The PDK used here is ASAP7 with modified .lib files: the timing, capacitance and power values were changed, while the .lef, .gds and wire RC files are unchanged. All results below are for the modified .lib, and differ from what the original PDK gives.

`config.mk`:
```
export PLATFORM = asap7
export DESIGN_NAME = shift_reverse_sequencer
export DESIGN_NICKNAME = d
export VERILOG_FILES = /design/src/rtl/shift_reverse_sequencer.sv
export SDC_FILE = /design/constraint.sdc
export NUM_CORES = 1
export LEC_CHECK = 0
export BC_NLDM_LIB_FILES = /design/modified/asap7sc7p5t_AO_RVT_FF_nldm_211120.lib /design/modified/asap7sc7p5t_INVBUF_RVT_FF_nldm_220122.lib /design/modified/asap7sc7p5t_OA_RVT_FF_nldm_211120.lib /design/modified/asap7sc7p5t_SIMPLE_RVT_FF_nldm_211120.lib /design/modified/asap7sc7p5t_SEQ_RVT_FF_nldm_220123.lib
export BUFFER_PORTS_ARGS = -buffer_cell BUFx2_ASAP7_75t_R
export CAP_MARGIN = 25
export CORE_MARGIN = 2
export CORE_UTILIZATION = 57
export CORNER = BC
export CTS_CLUSTER_SIZE = 14
export DETAILED_ROUTE_END_ITERATION = 6
export PLACE_DENSITY = 0.81
export SETUP_SLACK_MARGIN = 40.0
export SLEW_MARGIN = 20
export SYNTH_ARGS = -nofsm -noshare
export SYNTH_HDL_FRONTEND = slang
export SYNTH_SLANG_ARGS = --single-unit
export TNS_END_PERCENT = 30
```
`constraint.sdc`:
```
# times in ps, capacitances in fF
create_clock -name clk -period 380 [get_ports clk]
set_input_delay 76 -clock clk [delete_from_list [all_inputs] [get_ports clk]]
set_output_delay 76 -clock clk [all_outputs]
set_load 1 [all_outputs]
```
`src/rtl/shift_reverse_sequencer.sv`:
```
// Multi-cycle shift/rotate/reverse engine: one left-shift-by-1 step plus a bit reverser.
// Right-direction ops run as reverse -> left-shift loop -> reverse.
module shift_reverse_sequencer #(
   parameter int WIDTH = 8,
   parameter int AMT_W = 3
) (
   input  logic             clk,
   input  logic             rst_n,
   input  logic             in_valid,
   output logic             in_ready,
   input  logic [2:0]       in_op,
   input  logic [WIDTH-1:0] in_data,
   input  logic [AMT_W-1:0] in_amt,
   output logic             out_valid,
   input  logic             out_ready,
   output logic [WIDTH-1:0] out_data,
   output logic             out_err,
   output logic             busy
);

   typedef enum logic [2:0] {
      IDLE  = 3'd0,
      PRE   = 3'd1,
      SHIFT = 3'd2,
      POST  = 3'd3,
      DONE  = 3'd4
   } state_t;

   localparam logic [2:0] OP_SLL = 3'd0;
   localparam logic [2:0] OP_SRL = 3'd1;
   localparam logic [2:0] OP_SRA = 3'd2;
   localparam logic [2:0] OP_ROL = 3'd3;
   localparam logic [2:0] OP_ROR = 3'd4;
   localparam logic [2:0] OP_REV = 3'd5;

   state_t           state_reg;
   logic [WIDTH-1:0] acc_reg;
   logic [AMT_W-1:0] cnt_reg;
   logic [2:0]       op_reg;
   logic             sign_reg;
   logic             err_reg;

   logic             in_ready_reg;
   logic             out_valid_reg;
   logic [WIDTH-1:0] out_data_reg;
   logic             out_err_reg;
   logic             busy_reg;

   logic [WIDTH-1:0] acc_rev;
   logic             fill;
   logic             is_right;

   // Pure wiring: bit i of the accumulator lands on bit WIDTH-1-i.
   generate
      for (genvar gi = 0; gi < WIDTH; gi++) begin : g_rev
         assign acc_rev[gi] = acc_reg[WIDTH-1-gi];
      end
   endgenerate

   // In the reversed domain a right rotate is a left rotate, so ROR also recirculates the MSB.
   always_comb begin
      fill = 1'b0;
      case (op_reg)
         OP_SRA:         fill = sign_reg;
         OP_ROL, OP_ROR: fill = acc_reg[WIDTH-1];
         default:        fill = 1'b0;
      endcase
   end

   assign is_right = (op_reg == OP_SRL) || (op_reg == OP_SRA) || (op_reg == OP_ROR);

   always_ff @(posedge clk or negedge rst_n) begin
      if (!rst_n) begin
         state_reg     <= IDLE;
         acc_reg       <= '0;
         cnt_reg       <= '0;
         op_reg        <= '0;
         sign_reg      <= 1'b0;
         err_reg       <= 1'b0;
         in_ready_reg  <= 1'b1;
         out_valid_reg <= 1'b0;
         out_data_reg  <= '0;
         out_err_reg   <= 1'b0;
         busy_reg      <= 1'b0;
      end else begin
         case (state_reg)
            IDLE: begin
               if (in_valid) begin
                  acc_reg      <= in_data;
                  cnt_reg      <= in_amt;
                  op_reg       <= in_op;
                  sign_reg     <= in_data[WIDTH-1];
                  err_reg      <= (in_op > OP_REV);
                  in_ready_reg <= 1'b0;
                  busy_reg     <= 1'b1;
                  case (in_op)
                     OP_SLL, OP_ROL:                 state_reg <= SHIFT;
                     OP_SRL, OP_SRA, OP_ROR, OP_REV: state_reg <= PRE;
                     default:                        state_reg <= DONE;
                  endcase
               end
            end
            PRE: begin
               acc_reg   <= acc_rev;
               state_reg <= (op_reg == OP_REV) ? DONE : SHIFT;
            end
            SHIFT: begin
               if (cnt_reg == '0) begin
                  state_reg <= is_right ? POST : DONE;
               end else begin
                  acc_reg <= {acc_reg[WIDTH-2:0], fill};
                  cnt_reg <= cnt_reg - 1'b1;
               end
            end
            POST: begin
               acc_reg   <= acc_rev;
               state_reg <= DONE;
            end
            DONE: begin
               // First DONE cycle presents the result; it then holds until the consumer takes it.
               if (!out_valid_reg) begin
                  out_valid_reg <= 1'b1;
                  out_data_reg  <= acc_reg;
                  out_err_reg   <= err_reg;
               end else if (out_ready) begin
                  out_valid_reg <= 1'b0;
                  out_data_reg  <= '0;
                  out_err_reg   <= 1'b0;
                  in_ready_reg  <= 1'b1;
                  busy_reg      <= 1'b0;
                  state_reg     <= IDLE;
               end
            end
            default: begin
               state_reg     <= IDLE;
               in_ready_reg  <= 1'b1;
               out_valid_reg <= 1'b0;
               out_data_reg  <= '0;
               out_err_reg   <= 1'b0;
               busy_reg      <= 1'b0;
            end
         endcase
      end
   end

   assign in_ready  = in_ready_reg;
   assign out_valid = out_valid_reg;
   assign out_data  = out_data_reg;
   assign out_err   = out_err_reg;
   assign busy      = busy_reg;

endmodule

```
`asap7_excerpts/config.mk`:
```
# Some lines of asap7/config.mk
# A value set with ?= is a default, which the design's own settings replace.
export DONT_USE_CELLS          = *x1p*_ASAP7* *xp*_ASAP7*
export DONT_USE_CELLS          += SDF* ICG*
export PLACE_DENSITY ?= 0.60
export MIN_ROUTING_LAYER       ?= M2
export MIN_CLK_ROUTING_LAYER   ?= M4
export MAX_ROUTING_LAYER       ?= M7
```
`asap7_excerpts/tech.lef`:
```
# Some lines of asap7/lef/asap7_tech_1x_201209.lef
LAYER M2
  TYPE ROUTING ;
  DIRECTION HORIZONTAL ;
  WIDTH 0.018 ;
  PITCH 0.045 0.036 ;
END M2
LAYER M3
  TYPE ROUTING ;
  DIRECTION VERTICAL ;
  PITCH 0.036 ;
  WIDTH 0.018 ;
END M3
LAYER M4
  TYPE ROUTING ;
  DIRECTION HORIZONTAL ;
  PITCH 0.048 ;
  WIDTH 0.024 ;
END M4
LAYER M5
  TYPE ROUTING ;
  DIRECTION VERTICAL ;
  PITCH 0.048 ;
  WIDTH 0.024 ;
END M5
LAYER M6
  TYPE ROUTING ;
  DIRECTION HORIZONTAL ;
  PITCH 0.064 ;
  WIDTH 0.032 ;
END M6
LAYER M7
  TYPE ROUTING ;
  DIRECTION VERTICAL ;
  PITCH 0.064 ;
  WIDTH 0.032 ;
  TYPE ROUTING ;
  DIRECTION VERTICAL ;
END M7
# Some lines of asap7/lef/asap7sc7p5t_28_R_1x_220121a.lef
SITE asap7sc7p5t
  CLASS CORE ;
  SIZE 0.054 BY 0.270 ;
END asap7sc7p5t
```
`asap7_excerpts/setRC.tcl`:
```
# Some lines of asap7/setRC.tcl
# Resistance in kohm and capacitance in fF, per um of wire. Final timing uses extracted values instead.
set_layer_rc -layer M2 -resistance 4.62311E-02 -capacitance 1.84542E-01
set_layer_rc -layer M3 -resistance 3.63251E-02 -capacitance 1.53955E-01
set_layer_rc -layer M4 -resistance 2.03083E-02 -capacitance 1.89434E-01
set_layer_rc -layer M5 -resistance 1.93005E-02 -capacitance 1.71593E-01
set_layer_rc -layer M6 -resistance 1.18619E-02 -capacitance 1.76146E-01
set_layer_rc -layer M7 -resistance 1.25311E-02 -capacitance 1.47030E-01
set_wire_rc -signal -resistance 3.23151E-02 -capacitance 1.73323E-01
set_wire_rc -clock -resistance 5.13971E-02 -capacitance 1.44549E-01
```
`asap7_excerpts/modified/cells.lib`:
```
/* modified .lib: these are not the original PDK's values */
/* Excerpt of the modified library that the flow read. It holds, for a selection of cell families,
   the type with the most total area after synthesis of run 1. It also covers part of the worst
   setup path after layout of run 1. Delay tables are given for some arcs of that path, cut to the
   rows and columns near its slews and loads. Where several tables fit an arc's edges, the slowest
   sets its delay; tables that set no delay on this path are left out. The other tables are samples,
   cut to their first index points. All files have the units and conditions of the first. Everything
   else is left out. */
/* /design/modified/asap7sc7p5t_AO_RVT_FF_nldm_211120.lib (modified) */
library (asap7sc7p5t_AO_RVT_FF_nldm_211120) {
  delay_model : table_lookup;
  capacitive_load_unit (1,ff);
  leakage_power_unit : "1pW";
  time_unit : "1ps";
  voltage_unit : "1V";
  nom_voltage : 0.77;
  lu_table_template (delay_template_7x7_x1) {
    variable_1 : input_net_transition;
    variable_2 : total_output_net_capacitance;
  }
  cell (AO21x1_ASAP7_75t_R) {
    area : 0.08748;
    leakage_power () {
      value : 94.3174;
    }
    pin (Y) {
      direction : output;
      function : "(A1 * A2) + (B)";
    }
    pin (A1) {
      direction : input;
      capacitance : 0.731609;
    }
    pin (A2) {
      direction : input;
      capacitance : 0.748324;
    }
    pin (B) {
      direction : input;
      capacitance : 0.748666;
    }
  }
  cell (AO21x2_ASAP7_75t_R) {
    area : 0.10206;
    pin (Y) {
      direction : output;
      function : "(A1 * A2) + (B)";
      timing () {
        related_pin : "B";
        timing_sense : positive_unate;
        timing_type : combinational;
        when : "(!A1 * A2)";
        cell_fall (delay_template_7x7_x1) {
          index_1 ("5, 10, 20, 40");
          index_2 ("1.44, 2.88, 5.76");
          values ( \
            "33.9938, 38.6379, 46.3595", \
            "36.1013, 40.7615, 48.4768", \
            "40.3077, 44.9357, 52.634", \
            "47.3793, 52.187, 59.9741" \
          );
        }
      }
    }
    pin (A1) {
      direction : input;
      capacitance : 0.731169;
    }
    pin (A2) {
      direction : input;
      capacitance : 0.749958;
    }
    pin (B) {
      direction : input;
      capacitance : 0.750257;
    }
  }
}
/* /design/modified/asap7sc7p5t_INVBUF_RVT_FF_nldm_220122.lib (modified) */
library (asap7sc7p5t_INVBUF_RVT_FF_nldm_211120) {
  lu_table_template (delay_template_7x7_x1) {
    variable_1 : input_net_transition;
    variable_2 : total_output_net_capacitance;
  }
  cell (BUFx3_ASAP7_75t_R) {
    area : 0.08748;
    pin (Y) {
      direction : output;
      function : "A";
      timing () {
        related_pin : "A";
        timing_sense : positive_unate;
        timing_type : combinational;
        cell_fall (delay_template_7x7_x1) {
          index_1 ("10, 20, 40, 80");
          index_2 ("5.76, 11.52, 23.04");
          values ( \
            "19.0159, 24.0555, 33.5999", \
            "22.2558, 27.3088, 36.8456", \
            "27.33, 32.4825, 42.0645", \
            "34.4348, 39.7081, 49.3638" \
          );
        }
      }
    }
    pin (A) {
      direction : input;
      capacitance : 0.700448;
    }
  }
  cell (BUFx6f_ASAP7_75t_R) {
    area : 0.1458;
    leakage_power () {
      value : 349.646;
    }
    pin (Y) {
      direction : output;
      function : "A";
    }
    pin (A) {
      direction : input;
      capacitance : 1.34649;
    }
  }
  cell (INVx1_ASAP7_75t_R) {
    area : 0.04374;
    leakage_power () {
      value : 41.0964;
    }
    pin (Y) {
      direction : output;
      function : "!A";
      timing () {
        related_pin : "A";
        timing_sense : negative_unate;
        timing_type : combinational;
        cell_rise (delay_template_7x7_x1) {
          index_1 ("5, 10, 20");
          index_2 ("0.72, 1.44");
          values ( \
            "9.21503, 12.7189", \
            "11.8374, 15.7026", \
            "15.5485, 20.6827" \
          );
        }
      }
    }
    pin (A) {
      direction : input;
      capacitance : 0.615344;
    }
  }
}
/* /design/modified/asap7sc7p5t_OA_RVT_FF_nldm_211120.lib (modified) */
library (asap7sc7p5t_OA_RVT_FF_nldm_211120) {
  lu_table_template (delay_template_7x7_x1) {
    variable_1 : input_net_transition;
    variable_2 : total_output_net_capacitance;
  }
  power_lut_template (power_template_7x7_x1) {
    variable_1 : input_transition_time;
    variable_2 : total_output_net_capacitance;
  }
  cell (OA211x2_ASAP7_75t_R) {
    area : 0.11664;
    leakage_power () {
      value : 156.015;
    }
    pin (Y) {
      direction : output;
      function : "(A1 * B * C) + (A2 * B * C)";
      timing () {
        related_pin : "B";
        timing_sense : positive_unate;
        timing_type : combinational;
        when : "(A1 * A2 * C)";
        cell_fall (delay_template_7x7_x1) {
          index_1 ("10, 20, 40");
          index_2 ("1.44, 2.88");
          values ( \
            "49.9643, 55.2554", \
            "55.7192, 61.0179", \
            "68.5258, 73.765" \
          );
        }
      }
      internal_power () {
        related_pin : "C";
        when : "(!A1 * A2 * B)";
        rise_power (power_template_7x7_x1) {
          index_1 ("5, 10");
          index_2 ("1.44, 2.88, 5.76");
          values ( \
            "0.256383, 0.263086, 0.273402", \
            "0.254006, 0.260481, 0.270886" \
          );
        }
      }
    }
    pin (A1) {
      direction : input;
      capacitance : 0.665634;
    }
    pin (A2) {
      direction : input;
      capacitance : 0.701615;
    }
    pin (B) {
      direction : input;
      capacitance : 0.537531;
    }
    pin (C) {
      direction : input;
      capacitance : 0.550131;
    }
  }
}
/* /design/modified/asap7sc7p5t_SIMPLE_RVT_FF_nldm_211120.lib (modified) */
library (asap7sc7p5t_SIMPLE_RVT_FF_nldm_250407) {
  lu_table_template (delay_template_7x7) {
    variable_1 : input_net_transition;
    variable_2 : total_output_net_capacitance;
  }
  power_lut_template (power_template_7x7) {
    variable_1 : input_transition_time;
    variable_2 : total_output_net_capacitance;
  }
  cell (AND2x2_ASAP7_75t_R) {
    area : 0.08748;
    cell_leakage_power : 173.64;
    leakage_power () {
      value : 173.64;
    }
    pin (Y) {
      direction : output;
      function : "(A * B)";
    }
    pin (A) {
      direction : input;
      capacitance : 0.62208;
    }
    pin (B) {
      direction : input;
      capacitance : 0.634712;
    }
  }
  cell (AND2x4_ASAP7_75t_R) {
    area : 0.1458;
    pin (Y) {
      direction : output;
      function : "(A * B)";
      timing () {
        related_pin : "B";
        timing_sense : positive_unate;
        timing_type : combinational;
        cell_fall (delay_template_7x7) {
          index_1 ("40, 80");
          index_2 ("5.76, 11.52, 23.04");
          values ( \
            "42.5616, 49.2118, 61.0952", \
            "53.9864, 60.8964, 72.9896" \
          );
        }
      }
    }
    pin (A) {
      direction : input;
      capacitance : 1.24112;
    }
    pin (B) {
      direction : input;
      capacitance : 1.19603;
    }
  }
  cell (NAND2x1_ASAP7_75t_R) {
    area : 0.08748;
    cell_leakage_power : 132.171;
    leakage_power () {
      value : 132.171;
    }
    pin (Y) {
      direction : output;
      function : "(!A) + (!B)";
      timing () {
        related_pin : "A";
        timing_sense : negative_unate;
        timing_type : combinational;
        cell_rise (delay_template_7x7) {
          index_1 ("5, 10");
          index_2 ("0.72, 1.44, 2.88");
          values ( \
            "8.29779, 10.4402, 14.6048", \
            "10.0516, 12.2068, 16.3997" \
          );
        }
      }
      internal_power () {
        related_pin : "B";
        rise_power (power_template_7x7) {
          index_1 ("5, 10, 20");
          index_2 ("0.72, 1.44");
          values ( \
            "0.445466, 0.487039", \
            "0.406292, 0.44236", \
            "0.392442, 0.414019" \
          );
        }
      }
    }
    pin (A) {
      direction : input;
      capacitance : 1.14372;
    }
    pin (B) {
      direction : input;
      capacitance : 1.14538;
    }
  }
  cell (NOR2x1_ASAP7_75t_R) {
    area : 0.08748;
    cell_leakage_power : 84.8649;
    leakage_power () {
      value : 84.8649;
    }
    pin (Y) {
      direction : output;
      function : "(!A * !B)";
      timing () {
        related_pin : "A";
        timing_sense : negative_unate;
        timing_type : combinational;
        cell_rise (delay_template_7x7) {
          index_1 ("5, 10, 20");
          index_2 ("0.72, 1.44, 2.88");
          values ( \
            "9.81613, 12.5491, 17.8944", \
            "11.5793, 14.3995, 19.7716", \
            "13.8509, 17.2133, 23.1826" \
          );
        }
      }
    }
    pin (A) {
      direction : input;
      capacitance : 1.26375;
    }
    pin (B) {
      direction : input;
      capacitance : 1.28086;
    }
  }
  cell (OR3x1_ASAP7_75t_R) {
    area : 0.08748;
    cell_leakage_power : 85.1838;
    leakage_power () {
      value : 85.1838;
    }
    pin (Y) {
      direction : output;
      function : "(A) + (B) + (C)";
      timing () {
        related_pin : "A";
        timing_sense : positive_unate;
        timing_type : combinational;
        cell_rise (delay_template_7x7) {
          index_1 ("5, 10, 20");
          index_2 ("0.72, 1.44");
          values ( \
            "12.6816, 15.3239", \
            "14.4681, 17.1138", \
            "16.9083, 19.592" \
          );
        }
      }
    }
    pin (A) {
      direction : input;
      capacitance : 0.777897;
    }
    pin (B) {
      direction : input;
      capacitance : 0.729693;
    }
    pin (C) {
      direction : input;
      capacitance : 0.769059;
    }
  }
  cell (TIEHIx1_ASAP7_75t_R) {
    area : 0.04374;
    cell_leakage_power : 1.59132;
    leakage_power () {
      value : 1.59132;
    }
    pin (H) {
      direction : output;
      function : "1";
    }
  }
  cell (XNOR2x2_ASAP7_75t_R) {
    area : 0.16038;
    cell_leakage_power : 185.238;
    leakage_power () {
      value : 185.238;
    }
    pin (Y) {
      direction : output;
      function : "(A * B) + (!A * !B)";
      timing () {
        related_pin : "A";
        timing_sense : non_unate;
        timing_type : combinational;
        cell_rise (delay_template_7x7) {
          index_1 ("5, 10, 20");
          index_2 ("1.44, 2.88, 5.76");
          values ( \
            "30.8956, 34.274, 40.3395", \
            "32.6171, 36.0036, 42.063", \
            "35.6302, 39.0124, 45.0874" \
          );
        }
      }
    }
    pin (A) {
      direction : input;
      capacitance : 0.941549;
    }
    pin (B) {
      direction : input;
      capacitance : 0.882476;
    }
  }
}
/* /design/modified/asap7sc7p5t_SEQ_RVT_FF_nldm_220123.lib (modified) */
library (asap7sc7p5t_SEQ_RVT_FF_nldm_220123) {
  lu_table_template (delay_template_7x7) {
    variable_1 : input_net_transition;
    variable_2 : total_output_net_capacitance;
  }
  power_lut_template (passive_power_template_7x1) {
    variable_1 : input_transition_time;
  }
  cell (DFFASRHQNx1_ASAP7_75t_R) {
    area : 0.37908;
    leakage_power () {
      value : 318.421;
    }
    pin (QN) {
      direction : output;
      function : "IQN";
      timing () {
        related_pin : "CLK";
        timing_sense : non_unate;
        timing_type : rising_edge;
        cell_fall (delay_template_7x7) {
          index_1 ("20, 40");
          index_2 ("0.72, 1.44");
          values ( \
            "64.9623, 71.1905", \
            "71.561, 77.7839" \
          );
        }
      }
    }
    pin (CLK) {
      direction : input;
      capacitance : 0.523278;
      internal_power () {
        when : "(!D * !RESETN * !SETN * !QN)";
        rise_power (passive_power_template_7x1) {
          index_1 ("5, 10");
          values ( \
            "0.43485, 0.428558" \
          );
        }
      }
    }
    pin (D) {
      direction : input;
      capacitance : 0.648366;
    }
    pin (RESETN) {
      direction : input;
      capacitance : 0.835025;
    }
    pin (SETN) {
      direction : input;
      capacitance : 1.21104;
    }
    ff (IQN,IQNN) {
      clear : "!SETN";
      clocked_on : "CLK";
      next_state : "!D";
      preset : "!RESETN";
    }
  }
}
```
The following results are with the modified .lib, not the original.
; ---- The excerpt's cells in the synthesized netlist of run 1
[synth_cell_usage]
columns = cell_type, count, total_area_um2
row1 = DFFASRHQNx1, 31, 11.751
row2 = OA211x2, 13, 1.516
row3 = NAND2x1, 16, 1.400
row4 = AO21x1, 14, 1.225
row5 = INVx1, 22, 0.962
row6 = AND2x2, 9, 0.787
row7 = OR3x1, 6, 0.525
row8 = BUFx6f, 3, 0.437
row9 = NOR2x1, 5, 0.437
row10 = XNOR2x2, 2, 0.321
row11 = BUFx3, 3, 0.262
row12 = AND2x4, 1, 0.146
row13 = AO21x2, 1, 0.102
row14 = TIEHIx1, 1, 0.044
row15 = types not in the excerpt (20), 52, 6.051
row16 = all cells, 179, 25.967

; ---- Cell delays on the worst setup path of the routed design of run 1
; Loads are pin plus wire capacitance. Wire resistance can move a delay away from a plain table lookup.
[layout_launch]
path_type = reg2reg
launch_clk_at_ps = 38.7
[layout_arcs]
columns = cell_type, pins, edge_in_out, input_wire_delay_ps, input_slew_ps, output_load_fF, cell_delay_ps, t_out_ps
row1 = DFFASRHQNx1, CLK -> QN, rise -> fall, 0.0, 23.0, 0.78, 66.4, 105.1
row2 = BUFx3, A -> Y, fall -> fall, 0.1, 23.0, 7.57, 24.3, 129.5
row3 = AND3x2, B -> Y, fall -> fall, 0.9, 17.9, 8.05, 42.2, 172.6
row4 = AND2x4, B -> Y, fall -> fall, 1.1, 40.8, 9.16, 45.8, 219.4
row5 = AO32x1, B2 -> Y, fall -> fall, 1.1, 28.7, 0.74, 52.6, 273.1
row6 = OA211x2, B -> Y, fall -> fall, 0.1, 17.5, 0.84, 52.1, 325.2
row7 = AO21x2, B -> Y, fall -> fall, 0.1, 18.9, 1.01, 38.5, 363.7
[layout_path_end]
arrival_time_ps = 363.9
required_ps = 413.2
slack_ps = 49.3

The following results are with the modified .lib, not the original.
==> results.sh, run 1 <==
export IMPL_path_class="flop to flop"
export IMPL_skew_ps=3.48
export IMPL_drive_gt1_frac=0.331
export IMPL_critical_path_top_delay_family="compound AO/OA/AOI/OAI gates"
export IMPL_end_kind="flop"
export IMPL_yosysTopAreaCell="DFFASRHQNx1"
export IMPL_rsz0062_at_grt="no"
export IMPL_grt_pass1_vias=1603
export IMPL_die_h_um=10.7
export IMPL_synth_area_per_cell_sq_um=0.145
export IMPL_clock_fmax_mhz=3020
export IMPL_synthCells=179
export IMPL_hold_buffers=0
export IMPL_cts_tree="done"
export IMPL_area_growth_pct=18.4
export IMPL_place_congestion=0.520
export IMPL_clock_latency_ps=39
export IMPL_nets=257
export IMPL_leakage_uw=0.0213
export IMPL_slowest_stage="DFFASRHQNx1"
export IMPL_firstDrtPassIters=4
export IMPL_coreArea_sq_um=43.4
export IMPL_drcViolationCount=0
export IMPL_fin_setup_tns_ps=0
export IMPL_viasPerCell=6.33
export IMPL_yosys_cell_types_count=34
export IMPL_grt_pass1_wl_um=760
export IMPL_fin_crit_sh=0.870
export IMPL_relSlewSlack=0.567
export IMPL_regArea_sq_um=11.8
export IMPL_hold_worst_slack_ps=33.2
export IMPL_synth_yosys_seq_area_share=0.453
export IMPL_report_final_slew_viol_count=0
export IMPL_vias=1817
export IMPL_crit_fanout=8
export IMPL_ys_top_cells_by_area="DFFASRHQNx1, OA211x2, OAI22x1"
export IMPL_portBuffers=29
export IMPL_ys_async_sr_fraction=1.00
export IMPL_syn_area_sq_um=26.0
export IMPL_setup_viol=0
export IMPL_crit_path_start_kind="flop"
export IMPL_num_antenna_cells=0
export IMPL_worstPathArrival_ps=364
export IMPL_cts_buffer_depth=2
export IMPL_power_density_nw_per_um2=29400
export IMPL_ctsHtreeMaxLevel=2
export IMPL_path_cells="BUFx3, AND3x2, AND2x4, AO32x1, OA211x2, AO21x2"
export IMPL_io_pins=30
export IMPL_ant_nets=0
export IMPL_grt_usage=0.0513
export IMPL_cp_num_buf_inv=1
export IMPL_irDropWorstVdd_uv=5000
export IMPL_synth_top_area_frac=0.453
export IMPL_fin_crit_ps=331
export IMPL_hold_viol_final=0
export IMPL_synthFlopType="DFFASRHQNx1"
export IMPL_dieArea_sq_um=116
export IMPL_drtIter0Drc=42
export IMPL_reg2reg_from="state_reg[0]"
export IMPL_startpoint="state_reg[0]"
export IMPL_gr_total_overflow=0
export IMPL_place_hpwl_um=365
export IMPL_cts_buffers=5
export IMPL_ys_ff_latch=31
export IMPL_worst_pin_slew_ps=138
export IMPL_rows=24
export IMPL_multiInputGateArea_sq_um=12.0
export IMPL_cts_root_buf="BUFx2"
export IMPL_clkSinkCount=31
export IMPL_synth_warnings=1
export IMPL_grt_max_degree=32
export IMPL_cpPeakStageDelay_ps=66
export IMPL_crit_required_ps=413
export IMPL_post_drt_wl_per_cell_um=1.64
export IMPL_max_cap_violations=0
export IMPL_wirelength_um=472
export IMPL_die_x_um=10.7
export IMPL_hold_path_class="input port to asynchronous set/reset pin"
export IMPL_nFillCells=250
export IMPL_start_util=0.598
export IMPL_path_clk_slew_ps=23
export IMPL_status="finished, final reports clean"
power by group:
| part | switching, uW | total [uW] | internal [uW] |
|---|---|---|---|
| Sequential | 67.9 | 328 | 260 |
| Combinational | 233 | 500 | 267 |
| Clock | 42.3 | 74.2 | 31.9 |
layout make-up:
class / instances / area share
well taps: 48 / 0.0455
repair buffers: 35 / 0.0858
tie cells: 31 / 0.0441
inverters: 23 / 0.0332
clock buffers: 6 / 0.0156
flip-flops and latches: 31 / 0.382
clock inverters: 1 / 0.00237
multi-input cells: 112 / 0.391
per-layer routing:
metal / global-route usage / wire (um) / vias to the layer above
M2: 0.110 / 185 / 1006
M5: 0.0198 / 22 / 0
M3: 0.0970 / 218 / 92
M4: 0.0249 / 45 / 17
M6: 0 / 0 / 0
M7: 0 / 0 / -
M1: - / - / 702
timing repair:
item | in CTS | in global routing
resized for setup | 1 | 0
setup endpoints to repair | 8 | 0
setup buffers | 3 | 0
layout by cell type, fill, tap and decap left out, types with 5 or more instances in the layout:
cell / count
OA21x2: 5
OAI22x1: 10
NAND2x1: 16
TIEHIx1: 31
AOI21x1: 9
AO21x1: 14
DFFASRHQNx1: 31
INVx1: 22
AND2x2: 8
NOR2x1: 5
OR3x1: 6
OA211x2: 13
AND3x1: 5
BUFx2: 34
BUFx3: 6
cell families (layout without fill, tap and decap cells):
family | after synthesis | count (layout) | synth area share
AO/OA/AOI/OAI | 60 | 60 | 0.270
XOR/XNOR | 3 | 3 | 0.0185
buffers and inverters | 35 | 65 | 0.0848
flip-flops | 31 | 31 | 0.453
other | 1 | 31 | 0.00168
AND/OR/NAND/NOR | 49 | 49 | 0.173
worst paths after layout:
check | endpoint | slack [ps] | cells past startpoint
max in group asynchronous | in_ready | 274 | 1
min reg2reg | out_data[5] | 69 | 1
max reg2reg | cnt_reg[0] | 49 | 6
min in group clk | cnt_reg[1] | 57 | 2
max | cnt_reg[0] | 49 | 6
min | out_data[2] | 33 | 1
through the flow:
step            util  cell area, sq um  worst slack [ps]  instances  total power, uW
2_1_floorplan      -              27.3              70.6        209              786
3_3_place_gp   0.689              29.9              32.2        277              817
3_5_place_dp   0.689              29.9              27.5        277              821
4_1_cts        0.709              30.7              51.5        287              904
5_1_grt        0.709              30.7              41.5        287              930
6_report       0.709              30.7              49.3        287              903
cells in the mapped netlist, types with 2 or more instances:
library cell	n
DFFASRHQNx1	31
INVx1	22
NAND2x1	16
AO21x1	14
OA211x2	13
OAI22x1	10
AND2x2	9
AOI21x1	9
OR3x1	6
AND3x1	5
BUFx2	5
NOR2x1	5
OA21x2	5
BUFx3	3
BUFx6f	3
AND4x1	2
OAI21x1	2
OR4x1	2
XNOR2x2	2
Power figures use the tool's default switching activity.
==> run 2, diff against run 1 <==
Settings changed: CORE_UTILIZATION 57 to 59, CTS_BUF_LIST from default to BUFx4_ASAP7_75t_R BUFx8_ASAP7_75t_R, PLACE_DENSITY 0.81 to 0.83.
The following results are with the modified .lib, not the original.
==> run 2 against run 1 <==
Via count increased by 6.0%. Clock skew decreased by 1.7 ps. Die area decreased by 2.1%. Non-clock buffer count increased by 4. Global-route usage increased by 0.63 points. Clock-buffer cell count unchanged. Largest cell class unchanged.
==> results.sh, run 2 (synthesis results as in run 1) <==
export IMPL_leakage_uw=0.0222
export IMPL_stdcell_count=289
export IMPL_dieArea_sq_um=113
export IMPL_drcViolationCount=0
export IMPL_relSlewSlack=0.568
export IMPL_postPlaceCellArea_sq_um=29.8
export IMPL_path_depth=6
export IMPL_crit_fanout=8
export IMPL_layout_common_cells="DFFASRHQNx1, TIEHIx1, BUFx2"
export IMPL_cpPeakStageDelay_ps=78
export IMPL_crit_path_start_kind="flop"
export IMPL_clkSinkCount=31
export IMPL_cts_buffers=5
export IMPL_stdcell_area_sq_um=31.3
export IMPL_power_frac_comb=0.550
export IMPL_place_hpwl_um=388
export IMPL_portBuffers=29
export IMPL_m3WireLength_um=259
export IMPL_area_growth_pct=20.6
export IMPL_fin_util=0.771
export IMPL_status="finished, final reports clean"
export IMPL_grt_pass1_wl_um=848
export IMPL_report_final_slew_viol_count=0
export IMPL_dp_cells=275
export IMPL_grt_max_degree=32
export IMPL_critical_path_top_delay_family="compound AO/OA/AOI/OAI gates"
export IMPL_firstDrtPassIters=2
export IMPL_rows=23
export IMPL_io_pins=30
export IMPL_post_drt_wl_per_cell_um=1.76
export IMPL_crit_required_ps=417
export IMPL_cts_root_buf="BUFx4"
export IMPL_gr_total_overflow=0
export IMPL_cts_buffer_depth=2
export IMPL_fin_crit_ps=336
export IMPL_setup_viol=0
export IMPL_wirelength_um=510
export IMPL_path_clk_slew_ps=15
export IMPL_cts_tree="done"
export IMPL_fin_crit_sh=0.883
export IMPL_skew_ps=1.82
export IMPL_drtIter0Drc=50
export IMPL_end_kind="flop"
export IMPL_max_cap_violations=0
export IMPL_worstPathArrival_ps=372
export IMPL_vias=1926
export IMPL_viasPerCell=6.66
export IMPL_pre_cts_ws_ps=26.6
export IMPL_start_util=0.640
export IMPL_worst_pin_slew_ps=138
export IMPL_path_cells="BUFx3, AND3x2, AND2x4, AO32x1, OA211x2, AO21x2"
export IMPL_wl_m4_um=58
export IMPL_nets=261
export IMPL_place_congestion=0.526
export IMPL_hold_viol_final=0
export IMPL_ctsHtreeMaxLevel=2
export IMPL_p_sw_uw=350
export IMPL_wirelength_m2_um=174
export IMPL_ant_nets=0
export IMPL_worst_r2r_path_depth=6
export IMPL_swShare=0.369
export IMPL_p_int_uw=599
export IMPL_drive_gt1_frac=0.342
export IMPL_fin_setup_tns_ps=0
export IMPL_clock_fmax_mhz=2980
export IMPL_path_class="flop to flop"
export IMPL_die_x_um=10.6
export IMPL_clkPwrFrac=0.103
export IMPL_grt_usage=0.0577
export IMPL_irDropWorstVdd_uv=9030
export IMPL_grt_pass1_vias=1794
export IMPL_cp_num_buf_inv=1
export IMPL_setup_ws_ps=44.4
export IMPL_hold_path_class="input port to asynchronous set/reset pin"
export IMPL_coreArea_sq_um=40.6
export IMPL_rsz0062_at_grt="yes"
export IMPL_die_h_um=10.6
export IMPL_power_density_nw_per_um2=30300
export IMPL_slowest_stage="DFFASRHQNx1"
export IMPL_num_antenna_cells=0
export IMPL_clock_latency_ps=42
export IMPL_seq_power_share=0.347
run 2: changes by cell type in the layout (fill, tap and decap cells not counted):
cell	previous run	this run
BUFx2	34	29
BUFx4	0	5
BUFx3	6	9
BUFx4f	1	0
BUFx6f	0	1
BUFx8	0	1
run 2: stage by stage:
| step | hold slack, ps | power (uW) |
|---|---|---|
| 2_1_floorplan | 35.0 | 786 |
| 3_3_place_gp | 68.1 | 814 |
| 3_5_place_dp | 69.3 | 823 |
| 4_1_cts | 35.1 | 935 |
| 5_1_grt | 34.9 | 978 |
| 6_report | 33.7 | 949 |
run 2: final timing paths:
check / startpoint / end / slack (ps)
max: state_reg[0] / cnt_reg[0] / 44
min: rst_n / out_data[4] / 34
max reg2reg: state_reg[0] / cnt_reg[0] / 44
min reg2reg: out_data[3] / out_data[3] / 70
max in group asynchronous: rst_n / in_ready / 277
min in group clk: in_data[7] / sign_reg / 55
run 2: metal layers:
metal,part of all wire,GRT usage
M3,0.51,0.122
M5,0.033,0.0169
M7,0,0
M4,0.11,0.0229
M6,0,0
M2,0.34,0.118
run 2: power groups by stage:
stage / Sequential, uW / Clock [uW] / Combinational [uW]
6_report: 329 / 97.5 / 522
5_1_grt: 333 / 102 / 543
4_1_cts: 329 / 98.1 / 508
3_5_place_dp: 337 / 0 / 486
3_3_place_gp: 335 / 0 / 478
2_1_floorplan: 323 / 0 / 463
run 2: area by class of cell:
class,count,area (sq um)
clock buffer,6,0.685
fill,214,9.27
timing repair buffer,39,3.05
clock inverter,1,0.0729
tie,31,1.36
multi-input combinational,112,12.0
sequential,31,11.8
inverter,23,1.02
tap,46,1.34
run 2: repair_timing:
| item | CTS | global route |
|---|---|---|
| setup buffers | 5 | 2 |
| endpoints found under the hold margin | 0 | 0 |
| pin swaps | 0 | 2 |
| endpoints found under the setup margin | 7 | 3 |
| cloned | 0 | 0 |
| hold buffers | 0 | 0 |
| gates resized for setup | 1 | 0 |
==> run 3, diff against run 2 <==
Settings changed: BUFFER_PORTS_ARGS -buffer_cell BUFx2_ASAP7_75t_R to default, CORE_UTILIZATION 59 to 64, DONT_BUFFER_PORTS from default to 1, PLACE_DENSITY 0.83 to default, PLACE_DENSITY_LB_ADDON from default to 0.2, SLEW_MARGIN 20 to default.
The following results are with the modified .lib, not the original.
==> run 3 against run 2 <==
Maximum frequency is 2.4% higher. Largest power group unchanged. Clock skew is 0.46 ps higher. Cell count is 10% lower. Hold slack worse by 20 ps. First-iteration DRC count is 80% higher. Clock-buffer cell count stayed put. Routed wire length is 2.0% lower. Largest cell class unchanged. Critical path type unchanged.
==> results.sh, run 3 (synthesis results as in run 1) <==
export IMPL_status="finished, final reports clean"
export IMPL_clkSinkCount=31
export IMPL_stdcell_area_sq_um=29.1
export IMPL_power_density_nw_per_um2=31300
export IMPL_worst_pin_slew_ps=140
export IMPL_crit_path_start_kind="flop"
export IMPL_rsz0062_at_grt="no"
export IMPL_postPlaceCellArea_sq_um=27.6
export IMPL_grt_usage=0.0558
export IMPL_reg2reg_to="cnt_reg[0]"
export IMPL_relSlewSlack=0.564
export IMPL_path_cells="BUFx3, AND3x2, AND2x4, AO32x1, OA211x2, AO21x2"
export IMPL_r2r_slack_ps=52
export IMPL_clock_latency_ps=43
export IMPL_firstDrtPassIters=4
export IMPL_cts_buffers=5
export IMPL_irDropWorstVdd_uv=9220
export IMPL_crit_required_ps=417
export IMPL_worst_r2r_path_depth=6
export IMPL_path_depth=6
export IMPL_hold_viol_final=0
export IMPL_coreArea_sq_um=37.2
export IMPL_clock_fmax_mhz=3050
export IMPL_cpPeakStageDelay_ps=63
export IMPL_grt_max_degree=32
export IMPL_reg2reg_from="state_reg[0]"
export IMPL_wl_m4_um=69
export IMPL_place_hpwl_um=373
export IMPL_setup_viol=0
export IMPL_hold_path_class="input port to asynchronous set/reset pin"
export IMPL_post_drt_wl_per_cell_um=1.93
export IMPL_drive_gt1_frac=0.256
export IMPL_gr_total_overflow=0
export IMPL_ctsHtreeMaxLevel=2
export IMPL_skew_ps=2.28
export IMPL_path_clk_slew_ps=15
export IMPL_area_growth_pct=12.1
export IMPL_dieArea_sq_um=108
export IMPL_drtIter0Drc=90
export IMPL_viasPerCell=6.98
export IMPL_cts_root_buf="BUFx4"
export IMPL_report_final_slew_viol_count=0
export IMPL_start_util=0.698
export IMPL_io_pins=30
export IMPL_leakage_uw=0.0202
export IMPL_drcViolationCount=0
export IMPL_cts_tree="done"
export IMPL_place_congestion=0.518
export IMPL_end_kind="flop"
export IMPL_cp_num_buf_inv=1
export IMPL_startpoint="state_reg[0]"
export IMPL_top_layer_used="M5"
export IMPL_nets=233
export IMPL_rows=22
export IMPL_portBuffers=0
export IMPL_fin_crit_ps=328
export IMPL_m3WireLength_um=247
export IMPL_wirelength_m2_um=163
export IMPL_grt_pass1_vias=1609
export IMPL_slowest_stage="DFFASRHQNx1"
export IMPL_wirelength_um=500
export IMPL_max_cap_violations=0
export IMPL_ant_nets=0
export IMPL_crit_fanout=8
export IMPL_fin_crit_sh=0.862
export IMPL_critical_path_top_delay_family="compound AO/OA/AOI/OAI gates"
export IMPL_path_class="flop to flop"
export IMPL_crit_end="cnt_reg[0]"
export IMPL_num_antenna_cells=0
export IMPL_grt_pass1_wl_um=786
export IMPL_die_h_um=10.4
export IMPL_die_x_um=10.4
export IMPL_worstPathArrival_ps=364
export IMPL_fin_setup_tns_ps=0
export IMPL_cts_buffer_depth=2
export IMPL_layout_common_cells="DFFASRHQNx1, TIEHIx1, INVx1"
export IMPL_vias=1807
## run 3: cell types whose count changed in the layout (fill, tap and decap cells not counted)
cell / before / now
BUFx6f: 1 / 0
BUFx2: 29 / 3
BUFx3: 9 / 8
## run 3: area by class of cell
cell class / count / area [sq um]
Clock buffer: 6 / 0.685
Multi-Input combinational cell: 112 / 12.0
Timing Repair Buffer: 11 / 0.919
Tie cell: 31 / 1.36
Sequential cell: 31 / 11.8
Clock inverter: 1 / 0.0729
Fill cell: 172 / 8.09
Inverter: 23 / 1.02
Tap cell: 44 / 1.28
## run 3: what timing repair did
item / CTS / global route
gates resized for setup: 1 / 0
setup buffers: 3 / 2
hold endpoints to repair: 0 / 22
hold buffers: 0 / 3
setup endpoints to repair: 8 / 1
pin swaps: 0 / 2
## run 3: routing by layer
metal	track usage	vias to the layer above
M1	-	654
M2	0.118	980
M3	0.107	153
M4	0.0269	20
M5	0.0209	0
M6	0	0
M7	0	-
## run 3: worst min path at each step
stage / cells after the start / startpoint / to / slack [ps]
final: 1 / rst_n / out_valid / 13
after global routing: 1 / rst_n / acc_reg[0] / 12
after CTS: 0 / rst_n / out_data[4] / 1
after detailed placement: 0 / rst_n / out_data[4] / 49
after global placement: 0 / rst_n / out_data[2] / 49
after floorplan: 0 / rst_n / in_ready / 35
## run 3: where the power goes
| part | total [uW] | internal [uW] | leakage [uW] | switching, uW |
|---|---|---|---|---|
| sequential | 327 | 261 | 0.00596 | 65.7 |
| combinational | 487 | 254 | 0.0134 | 233 |
| clock | 98.3 | 56.2 | 0.000776 | 42.1 |
## run 3: through the flow
step           utilization  total power (uW)  cells  worst slack, ps  hold slack, ps
4_1_cts              0.772               900    254             41.8            1.02
3_5_place_dp         0.743               792    244             24.6            49.4
2_1_floorplan            -               786    209             70.6            35.0
5_1_grt              0.783               938    259             47.2            12.1
3_3_place_gp         0.743               783    244             35.3            49.4
6_report             0.783               912    259             52.5            13.3
